$ cat src/rtl/one_to_sixteen_deserializer_fsm.sv
// Receive side of the serial link: gathers WIDTH bits while ss is low and
// hands the finished word to the consumer over a valid/ack handshake.
module one_to_sixteen_deserializer_fsm #(
  parameter int WIDTH     = 16,
  parameter bit LSB_FIRST = 1'b1
) (
  input  logic             clock,
  input  logic             resetn,
  input  logic             data_input,
  input  logic             ss,
  input  logic             data_ack,
  output logic [WIDTH-1:0] data_output,
  output logic             data_valid,
  output logic             overrun,
  output logic             frame_error,
  output logic             busy,
  output logic [1:0]       y_Q
);

  localparam int CW = $clog2(WIDTH);

  typedef enum logic [1:0] {
    IDLE = 2'b00,
    RECV = 2'b01,
    DONE = 2'b10,
    BAD  = 2'b11
  } state_t;

  state_t         state;
  logic [WIDTH-1:0] sh;
  logic [CW-1:0]  count;
  logic           ss_q;

  function automatic logic [WIDTH-1:0] shift_in(input logic [WIDTH-1:0] cur,
                                                input logic            bit_in);
    if (LSB_FIRST)
      return {bit_in, cur[WIDTH-1:1]};
    else
      return {cur[WIDTH-2:0], bit_in};
  endfunction

  // ss_q follows ss even during reset, so a line held low through reset
  // never looks like a fresh falling edge once reset lifts.
  always_ff @(posedge clock) begin
    if (!resetn) begin
      state       <= IDLE;
      sh          <= '0;
      count       <= '0;
      data_output <= '0;
      data_valid  <= 1'b0;
      overrun     <= 1'b0;
      frame_error <= 1'b0;
      ss_q        <= ss;
    end else begin
      ss_q        <= ss;
      frame_error <= 1'b0;
      if (data_valid && data_ack)
        data_valid <= 1'b0;

      case (state)
        IDLE: begin
          if (ss_q && !ss) begin
            sh    <= shift_in('0, data_input);
            count <= CW'(1);
            state <= RECV;
          end
        end
        RECV: begin
          if (ss) begin
            sh          <= '0;
            count       <= '0;
            frame_error <= 1'b1;
            state       <= IDLE;
          end else begin
            sh    <= shift_in(sh, data_input);
            count <= count + CW'(1);
            if (count == CW'(WIDTH - 1))
              state <= DONE;
          end
        end
        // A load here wins over a same-edge ack, keeping data_valid high.
        DONE: begin
          data_output <= sh;
          data_valid  <= 1'b1;
          if (data_valid && !data_ack)
            overrun <= 1'b1;
          count <= '0;
          state <= IDLE;
        end
        default: state <= IDLE;
      endcase
    end
  end

  assign busy = (state == RECV) || (state == DONE);
  assign y_Q  = state;

endmodule
$ cat config.mk
export PLATFORM = ihp-sg13g2
export DESIGN_NAME = one_to_sixteen_deserializer_fsm
export DESIGN_NICKNAME = d
export VERILOG_FILES = /design/src/rtl/one_to_sixteen_deserializer_fsm.sv
export SDC_FILE = /design/constraint.sdc
export NUM_CORES = 1
export LEC_CHECK = 0
export ABC_CLOCK_PERIOD_IN_PS = 980
export BUFFER_PORTS_ARGS = -buffer_cell sg13g2_buf_2
export CAP_MARGIN = 30
export CORE_ASPECT_RATIO = 0.8
export CORE_MARGIN = 18
export CORE_UTILIZATION = 44
export CTS_BUF_LIST = sg13g2_buf_8
export CTS_CLUSTER_DIAMETER = 200
export CTS_CLUSTER_SIZE = 6
export DETAILED_ROUTE_END_ITERATION = 8
export GPL_ROUTABILITY_DRIVEN = 0
export PLACE_DENSITY = 0.66
export SLEW_MARGIN = 20
export SYNTH_ARGS = -nofsm -noshare
export SYNTH_HDL_FRONTEND = slang
export SYNTH_SLANG_ARGS = --single-unit
$ cat constraint.sdc
create_clock -name clock -period 0.98 [get_ports clock]
set_input_delay 0.147 -clock clock [delete_from_list [all_inputs] [get_ports clock]]
set_output_delay 0.147 -clock clock [all_outputs]
set_load 0.05 [all_outputs]
## After elaboration in Yosys (flattened, before gate mapping)

Cells that the tools add are included.

- Output and inout bits: 22
- Bits in read-only memories: 0
- Bits in latches: 0
- Input port bits: 5
- Memory bits (writable): 0
- Bits in registers: 42
- Memories: 0

- Muxes and demuxes: 13
- $lt $le $gt $ge: 0
- Shift operators: 0
- Div/mod/pow operators: 0
- Reduce and logical (&&, ||, !) cells: 15
- Bitwise logic cells: 0
- Add/sub/neg operators: 1
- Eq/ne operators: 5
- Multiply operators: 0

Operator list:

| kind | number |
|---|---|
| 16-bit 2-to-1 mux | 2 |
| 16-bit one-hot mux with 2 select lines | 1 |
| 4-bit one-hot mux with 3 select lines | 1 |
| 2-bit AND reduction | 5 |
| 4-bit 2-to-1 mux | 2 |
| 2-bit 2-to-1 mux | 3 |
| 4-bit by 1-bit adder with 4-bit output (second input constant) | 1 |
| 4-bit == test (second input constant) | 1 |
| 2-bit one-hot mux with 2 select lines | 1 |
| 2-bit nonzero test | 2 |
| 1-bit logical AND | 3 |
| 1-bit 2-to-1 mux | 3 |
| 3-bit != test (second input constant) | 1 |
| 3-bit nonzero test | 1 |
| 2-bit by 1-bit == test with 1-bit output (second input constant) | 1 |
| 2-bit == test (second input constant) | 1 |
| 1-bit zero test | 2 |
| 2-bit zero test | 1 |
| 2-bit != test (second input constant) | 1 |
| 1-bit logical OR | 1 |

## Logic depth before layout (Yosys ltp)

Gate-level depths: netlist (run 1).

- Word-level depth: 4
- Depth in mapped cells: 6

## Least setup slack after synthesis (run 1)

OpenSTA, ideal clock, no wires.

- Path type: register to output
- From: reg state[0], in the netlist y_Q[0]
- To: out busy
- Path buffers: 1
- Data required time: 833 ps
- Setup slack: -81 ps
- Arrival: 914 ps
- Cell stages (with the launch flop): 4
- Path through: dfrbpq_1 > nand2b_1 > buf_2 > nand2_1

- Longest elaborated chain between the ends: 2
- Elaborated cells on any way between the ends: 3

Ends and longest elaborated chain:

| what | line | RTL |
|---|---|---|
| start: declaration | 29 | `state_t state;` |
| start signal: assignment | 46 | `state <= IDLE;` |
| start signal: assignment | 65 | `state <= RECV;` |
| start signal: assignment | 73 | `state <= IDLE;` |
| 2-bit by 1-bit == test with 1-bit output or 2-bit == test (tied branches) | 95 | `assign busy = (state == RECV) \|\| (state == DONE);` |
| 1-bit logical OR (*) | 95 |  |
| end: declaration | 16 | `output logic busy,` |

Mark *: on every way between the ends. The rest lies on a longest branch, timed or not.

## Worst setup path after layout (run 1)

- From: reg state[0], in the netlist y_Q[0]
- To: reg data_output[13]

- Longest elaborated chain between the ends: 1

Ends and longest elaborated chain:

| what | line | RTL |
|---|---|---|
| 2-bit == test | 60 | `case (state)` |
| end signal: assignment | 83 | `data_output <= sh;` |
| end: declaration | 12 | `output logic [WIDTH-1:0] data_output,` |

Every way passes these cells.
A chain may end at the register's enable or synchronous reset.

==> results of run 1 <==
-- routing by layer --
layer | GRT usage (%) | up-vias
Metal1 | - | 728
Metal2 | 12.42 | 535
Metal3 | 8.072 | 8
Metal4 | 0 | 0
Metal5 | 0 | -
-- area by class of cell --
class                           count  area [sq um]  share of cell area (%)
Multi-Input combinational cell    101          1072                   25.86
Sequential cell                    42          2061                   49.72
Timing Repair Buffer               49         430.0                   10.37
Clock buffer                        9         212.3                   5.120
Inverter                            5         27.22                  0.6565
Tie cell                           42         304.8                   7.352
Clock inverter                      7         38.10                  0.9190
-- power by group through the flow --
stage	logic [W]	registers, W	clock network (W)
2_1_floorplan	0.0000742	0.00236	0
4_1_cts	0.0000959	0.00234	0.00117
6_report	0.000102	0.00234	0.00115
3_5_place_dp	0.0000956	0.00236	0
5_1_grt	0.000117	0.00234	0.00125
3_3_place_gp	0.0000949	0.00236	0
-- cell usage in the layout (no fill, tap or decap), types with 2 or more instances in the layout --
master / netlist / routed
sg13g2_nand3_1: 2 / 2
sg13g2_a21oi_1: 5 / 5
sg13g2_dfrbpq_1: 42 / 40
sg13g2_dfrbpq_2: 0 / 2
sg13g2_mux2_1: 16 / 16
sg13g2_a22oi_1: 17 / 17
sg13g2_nor3_1: 4 / 4
sg13g2_buf_8: 3 / 9
sg13g2_buf_4: 0 / 2
sg13g2_nand2_1: 4 / 3
sg13g2_nand2b_1: 3 / 3
sg13g2_o21ai_1: 5 / 5
sg13g2_and2_1: 16 / 16
sg13g2_buf_1: 3 / 14
sg13g2_inv_1: 5 / 12
sg13g2_nor2_1: 21 / 21
sg13g2_buf_2: 2 / 33
sg13g2_tiehi: 1 / 42
-- stage by stage --
stage,util (%),power [W],hold WS [ns]
after floorplan,-,0.002437,0.1792
after global placement,52.85,0.002454,0.2924
after detailed placement,52.85,0.002456,0.2918
after CTS,56.60,0.003605,0.1201
after global routing,57.13,0.003705,0.1170
final,57.13,0.003588,0.1311
-- state kept, by name, indices dropped and copies added (netlist names) --
register,count
overrun,1
sh,16
data_valid,1
count,4
frame_error,1
y_Q,2
ss_q,1
data_output,16
-- how the worst min path moves through the flow --
stage | to | start | slack [ns] | depth (start not counted)
after floorplan | ss_q | ss | 0.18 | 0
after global placement | count[3] | count[3] | 0.29 | 1
after detailed placement | count[3] | count[3] | 0.29 | 1
after CTS | ss_q | ss | 0.12 | 1
after global routing | ss_q | ss | 0.12 | 1
final | ss_q | ss | 0.13 | 1
-- logic make-up (layout without fill, tap and decap cells) --
family | after synthesis | in the layout | share of synthesized area, %
AO/OA/AOI/OAI | 27 | 27 | 8.375
XOR/XNOR | 1 | 1 | 0.4418
buffers and inverters | 14 | 70 | 4.639
flip-flops | 42 | 42 | 62.63
multiplexers | 16 | 16 | 8.837
other | 1 | 42 | 0.2209
AND/OR/NAND/NOR | 57 | 57 | 14.86
-- timing repair --
item	in CTS	in global routing
pin swaps	0	0
setup buffers	3	2
gates resized for setup	0	9
setup endpoints to repair	9	28
==> results, run 1 <==
- The flow ran to the end, and the final reports show no timing, DRC or antenna violations.
- The clock network accounts for 31.9% of the total power.
- In this run the deepest clock path goes through 2 buffers.
- The post-route DRC violation count is 0.
- Setup slack on the critical path of the routed design comes to 0.04686 ns.
- The Metal3 wire length is 2204 microns.
- In the synthesized netlist, the cells that appear most often are sg13g2_dfrbpq_1 (42), sg13g2_nor2_1 (21), sg13g2_a22oi_1 (17).
- The number of different library cells used by synthesis comes to 25.
- The remaining max-slew budget at the tightest pin is 93.36%.
- Fill cells in the final layout number 383.
- The floorplan die area is 15020 sq um.
- Internal power comes to 0.003059 W.
- The endpoint identified for the worst register-to-register timing path is data_output[13].
- Once detailed placement completed, the half-perimeter wirelength came to 3674 microns.
- The overall global routing resource usage is 4.970%.
- For this design the static power due to leakage is 218.2 nW.
- The number of max-fanout violations in the final report is 0.
- The via count of the first global-routing pass is 1371.
- The placed instance area is 3836 sq um.
- For this run, the slowest stage of the critical path takes 0.22 ns.
- The number of buffers and inverters on the critical path is 3.
- The first global-routing pass estimated 8020 microns of wire.
- For this run, the number of Yosys warnings is 1.
- The post-route antenna net violation count is 0.
- In this run the power spent charging and discharging nets is 0.0005287 W.
- STA classifies the critical path startpoint as a flop.
- The worst-case register-to-register setup slack is 0.05 ns.
- The slowest library cell on the worst path is sg13g2_dfrbpq_2.
- The wire length the detailed router placed on Metal2 is 2638 microns.
- After detailed routing, the number of vias per cell comes to 4.984.
- The area added between synthesis and finish is 26.17%.
- Summing every instance area after synthesis gives 3286 sq um.
- The final routed wirelength across all metal layers is 4876 microns.
- The die is 132.6 microns wide.
- In this design, the largest share of critical-path delay is due to buffers and inverters.
- The count of final hold-check violations is 0.
- The top achievable clock speed is 1072 MHz.
- Of the post-synthesis cell area, the dominant cell type holds 62.63%.
- The length of the first detailed-routing pass in iterations is 4.
- The number of buffers added by the clock tree synthesis step is 9.
- The beginning of the critical path is y_Q[0].
- Setup violations remaining at the end of the flow were counted as 0.
- The data required time of the critical path is 1.04 ns.
- The number of buffers inserted by port buffering is 26.
- The critical path crosses 6 cells after its start point.
- The minimum clock period after layout is 0.9331 ns.
- The worst vdd rail ir drop is 8700 uV.
- The average instance in the mapped netlist occupies 20.80 sq um.
- The number of antenna violations at the first check in global routing was 0.
- From bottom edge to top edge, the die measures 113.3 microns.
- The proportion of layout cells with a drive suffix above 1 is 19.61%.
- The power share of the combinational group is 2.9%.
- The critical path goes through nand2b_1, buf_2, buf_2, buf_1, mux2_1, and2_1.
- In this run the count of I/O pins placed on the die edge is 27.
- The final-report max-slew violation count was 0.
- STA classifies the critical path endpoint as a flop.
- The placement row count is 20.
- The termination of the worst setup path is data_output[13].
- Synthesis inferred 42 register bits.
- The maximum number of pins on one net before global-route repair is 9.
- For this configuration, the core starts out at a cell density of 45.27%.
- The setup path with the least slack is of type flop to flop.
- The worst reg-to-reg path cell count is 6.
- Net switching is 14.74% of the power.
- The most frequently used flop master after synthesis is sg13g2_dfrbpq_1.
- The wire length on Metal4 is 33 microns.
- Counting stages on the worst path, the most repeated cell is sg13g2_buf_2.
- Clock-pin slew was measured on the worst setup and hold paths at 0.03 ns.
- The design received a total of 0 well taps at floorplan.
- The remaining global-route overflow is 0.
- The cell sitting at the root of the clock tree is a sg13g2_buf_8.
- The worst-skew pair later-pin latency is 0.17 ns.
- The finished layout cell area is 4146 sq um.
- The number of cells produced by synthesis is 158.
- The cell accounting for the most synthesized area is sg13g2_dfrbpq_1.
- At the placement stage, the worst setup path has a slack of -0.008760 ns.
- Sequential cells account for 65.2% of the total power.
- The placed instance count is 234.
- The worst min-delay path category is input pin to flop.
- Excluding fillers, the count of instances in the completed layout stands at 255.
- Setup total negative slack on the finished layout was measured at 0 ns.
- The detailed router used layers up to and including Metal4.
- Dividing the final minimum period by the clock period gives 95.22%.
- In this run the critical register-to-register path is launched from y_Q[0].
- After the last flow step, the layout net total stands at 255.
- The highest fanout seen on the critical path is 8.
- The total power divided by cell area is 865.3 nW/um^2.
- After detailed routing, the average wire length per cell comes to 19.12 microns.
- The total via count in the routed design is 1271.
- The slew at the pin with the worst max-slew slack is 0.1666 ns.
- The register area share after synthesis is 62.63%.
- On the final layout, the worst clock skew is 0.001987 ns.
- The area inside the core boundary is 7258 sq um.
- The TritonCTS clock tree is done.
- Data arrives at the worst endpoint at 0.99 ns.
- In the post-synthesis netlist, the cell with the most instances is sg13g2_dfrbpq_1.
- The detailed router finished its first iteration with 68 violations.
- 0 antenna diodes ended up in the layout.
- In this run, post-CTS hold repair placed 0 buffers.
- The clock net in this run drives a total of 42 sinks.
- CTS built an H-tree with a depth of 3.
- The number of max-capacitance violations reported is 0.
- By area the synthesized netlist is led by sg13g2_dfrbpq_1 (63%), sg13g2_mux2_1 (8.8%), sg13g2_a22oi_1 (5.6%).
No activity file was read; power rests on OpenSTA's default activity.
==> inputs of run 2 (changes only) <==
--- a/config.mk
+++ b/config.mk
@@ -7,7 +7,7 @@
 export LEC_CHECK = 0
 export ABC_CLOCK_PERIOD_IN_PS = 980
 export BUFFER_PORTS_ARGS = -buffer_cell sg13g2_buf_2
-export CAP_MARGIN = 30
+export CAP_MARGIN = 20
 export CORE_ASPECT_RATIO = 0.8
 export CORE_MARGIN = 18
 export CORE_UTILIZATION = 44
@@ -17,6 +17,7 @@
 export DETAILED_ROUTE_END_ITERATION = 8
 export GPL_ROUTABILITY_DRIVEN = 0
 export PLACE_DENSITY = 0.66
+export REMOVE_ABC_BUFFERS = 1
 export SLEW_MARGIN = 20
 export SYNTH_ARGS = -nofsm -noshare
 export SYNTH_HDL_FRONTEND = slang
==> run 2 against run 1 <==
- first-iteration DRC count decreased by 49%
- clock power about the same
- sequential power about the same
- worst hold slack lost 0.0088 ns
- global-route usage up 0.19 points
==> results, run 2 (same netlist as run 1, synthesis figures left out) <==
- The number of buffers added by the clock tree synthesis step was 9 (unchanged).
- The floorplan die width came to 132.6 microns (unchanged).
- The placement row count came to 20 (unchanged).
- The hold-critical path depth is 1 (unchanged).
- The count of final hold-check violations is 0 (unchanged).
- The area inside the core boundary is 7258 sq um (unchanged).
- The count of fill cells added during filler insertion is 395 (+3.1%).
- The wire length the detailed router placed on Metal2 is 2790 microns (+5.8%).
- The launch point of the worst reg-to-reg path is y_Q[1].
- The overall global routing resource usage was 5.163% (+0.19 points).
- The number of antenna cells inserted is 0 (unchanged).
- The number of antenna violations at the first check in global routing is 0 (unchanged).
- The worst setup path is captured at a primary output.
- The final-report max-slew violation count is 0 (unchanged).
- The worst reg-to-reg path cell count came to 5 (-1).
- The sequential standard cell area was 2059 sq um (about the same).
- The starting density of the core is 45.27% (unchanged).
- The capturing point of the worst reg2reg path is count[1].
- The maximum clock path buffer count was 2 (unchanged).
- The minimum clock period after layout is 0.9313 ns (-0.001839 ns).
- The length of the first detailed-routing pass in iterations is 4 (unchanged).
- The root buffer cell chosen for the clock tree is sg13g2_buf_8.
- The post-route DRC violation count is 0 (unchanged).
- The maximum number of pins on one net before global-route repair was 9 (unchanged).
- The final core utilization came to 57.10% (about the same).
- The kind of critical path is flop to primary output.
- The post-DP HPWL was 3769 microns (+2.6%).
- The number of buffers inserted by port buffering came to 26 (unchanged).
- The highest fanout seen on the critical path is 7 (-1).
- The area added between synthesis and finish is 26.12% (about the same).
- Setup repair after global routing could not meet its margin everywhere.
- The largest registers in the layout are data_output: 16 flops, sh: 16 flops, count: 4 flops.
- The most critical setup path has its endpoint at busy.
- The cts-stage hold buffer count came to 0 (unchanged).
- The worst-case register-to-register setup slack is 0.06 ns (about the same).
- The final hold slack is 0.1223 ns (-0.008839 ns).
- The worst-case clock skew is 0.002297 ns (+0.0003100 ns).
- The remaining max-slew budget at the tightest pin is 88.57% (-4.8 points).
- The data required time of the critical path is 0.83 ns (-0.21 ns).
- The clock-pin slew on the worst setup and hold paths is 0.03 ns (about the same).
- The slowest library cell on the worst path is sg13g2_dfrbpq_1.
- The wire length on Metal4 is 107 microns (+220%).
- The TritonCTS sink count is 42 (unchanged).
- The delay of the slowest cell on the worst path came to 0.18 ns (-0.04 ns).
- The final period utilization is 95.03% (-0.19 points).
- The critical path data arrival time was 0.78 ns (-0.21 ns).
- The slew at the pin with the worst max-slew slack is 0.2865 ns (+0.1199 ns).
- The post-route antenna net violation count was 0 (unchanged).
- The number of top-level pins is 27 (unchanged).
- The accumulated negative setup slack is 0 ns (unchanged).
- The run finished with clean final reports.
- The top achievable clock speed is 1074 MHz (+0.20%).
- The detail-routed via count per cell came to 4.937 (-0.96%).
- Tracing the worst setup path back leads to its startpoint at y_Q[0].
- TritonCTS built the clock tree.
- The critical path goes through buf_4, nand2b_2, buf_4, nand2_1, buf_8.
- The relative contribution of sequential cells to total power is 65.3% (about the same).
- The worst-skew pair later-pin latency came to 0.17 ns (about the same).
- The die boundary height was 113.3 microns (unchanged).
- The leakage power summed over all cells came to 214.5 nW (-1.7%).
- The remaining global-route overflow is 0 (unchanged).
- The power share of the combinational group came to 3.0% (about the same).
- The total power divided by cell area is 863.9 nW/um^2 (-0.17%).
- The final-report setup violation count was 0 (unchanged).
- The proportion of layout cells with a drive suffix above 1 was 19.05% (-0.56 points).
- The library cell used most frequently in the layout, excluding fill and tap cells, is sg13g2_tiehi.
- The number of max-fanout violations in the final report came to 0 (unchanged).
- The number of tap cells inserted was 0 (unchanged).
- The final routed wirelength across all metal layers is 5040 microns (+3.4%).
- The worst hold path belongs to the class input pin to flop.
- The net count of the finished layout is 253 (-0.78%).
- The multi-input combinational cell area came to 1074 sq um (+0.17%).
- The switching power as a share of total power was 14.59% (-0.15 points).
- The Metal3 wire length is 2142 microns (-2.8%).
- The placed instance count is 233 (-0.43%).
- The via count of the first global-routing pass is 1281 (-6.6%).
- The H-tree depth reported by CTS is 3 (unchanged).
- The number of cells in the finished layout apart from fillers is 252 (-1.2%).
- The cell that appears most often on the critical path is sg13g2_buf_4.
- The library cells used most frequently in the layout, excluding fill and tap cells, are sg13g2_tiehi (42), sg13g2_dfrbpq_1 (41), sg13g2_buf_2 (30), sg13g2_nor2_1 (21), sg13g2_a22oi_1 (17).
- The floorplan die area is 15020 sq um (unchanged).
- The worst vdd rail ir drop is 6015 uV (-31%).
- The switching power total was 0.0005222 W (-1.2%).
- The wire length of the first global-routing pass is 8215 microns (+2.4%).
- The number of max-capacitance violations reported is 0 (unchanged).
- The proportion of power drawn by the clock network is 31.7% (-0.2 points).
- The final routed wire length divided by cell count is 20.00 microns (+4.6%).
- The total via count in the routed design is 1244 (-2.1%).
- The startpoint type of the worst setup path is a flop.
- The DRC violation total after the first TritonRoute iteration is 35 (-49%).
- The design internal power is 0.003058 W (about the same).
## run 2: metal layers
layer,vias up,share of wire [%],GRT usage [%]
Metal4,0,2.1,0
Metal3,12,43,8.166
Metal5,-,0,0
Metal1,723,-,-
Metal2,509,55,13.20
## run 2: worst max-delay path: cells and delay by family (launching register included)
| kind | cells | cell delay [ns] |
|---|---|---|
| buffers and inverters | 3 | 0.31 |
| flip-flops | 1 | 0.18 |
| AND/OR/NAND/NOR | 2 | 0.12 |
## run 2: stage by stage
stage	worst slack [ns]	area [sq um]	power, W
after floorplan	-0.4170	3458	0.002412
after global placement	0.04755	3828	0.002454
after detailed placement	0.02800	3828	0.002455
after CTS	0.001568	4090	0.003597
after global routing	-0.03475	4144	0.003708
final	0.04870	4144	0.003580
## run 2: power by group through the flow
stage	Combinational [W]	Sequential, W	Clock [W]
after floorplan	0.0000505	0.00236	0
after global placement	0.0000957	0.00236	0
after detailed placement	0.0000970	0.00236	0
after CTS	0.000100	0.00234	0.00116
after global routing	0.000123	0.00234	0.00125
final	0.000109	0.00234	0.00113
## run 2: worst min-delay path by stage
stage	start	to	slack (ns)
2_1_floorplan	ss	ss_q	0.18
3_3_place_gp	count[3]	count[3]	0.28
3_5_place_dp	count[3]	count[3]	0.28
4_1_cts	ss	ss_q	0.11
5_1_grt	ss	ss_q	0.11
6_report	ss	ss_q	0.12
## run 2: repair_timing
action	CTS	global route
setup buffers	0	4
endpoints found under the setup margin	1	32
gates resized for setup	3	8
pin swaps	0	4
## run 2: final cells by class
cell class | count | area share (%)
multi-input combinational | 101 | 25.92
inverter | 5 | 0.6567
sequential | 42 | 49.69
tie | 42 | 7.356
clock buffer | 9 | 5.123
timing repair buffer | 47 | 10.46
clock inverter | 6 | 0.7881
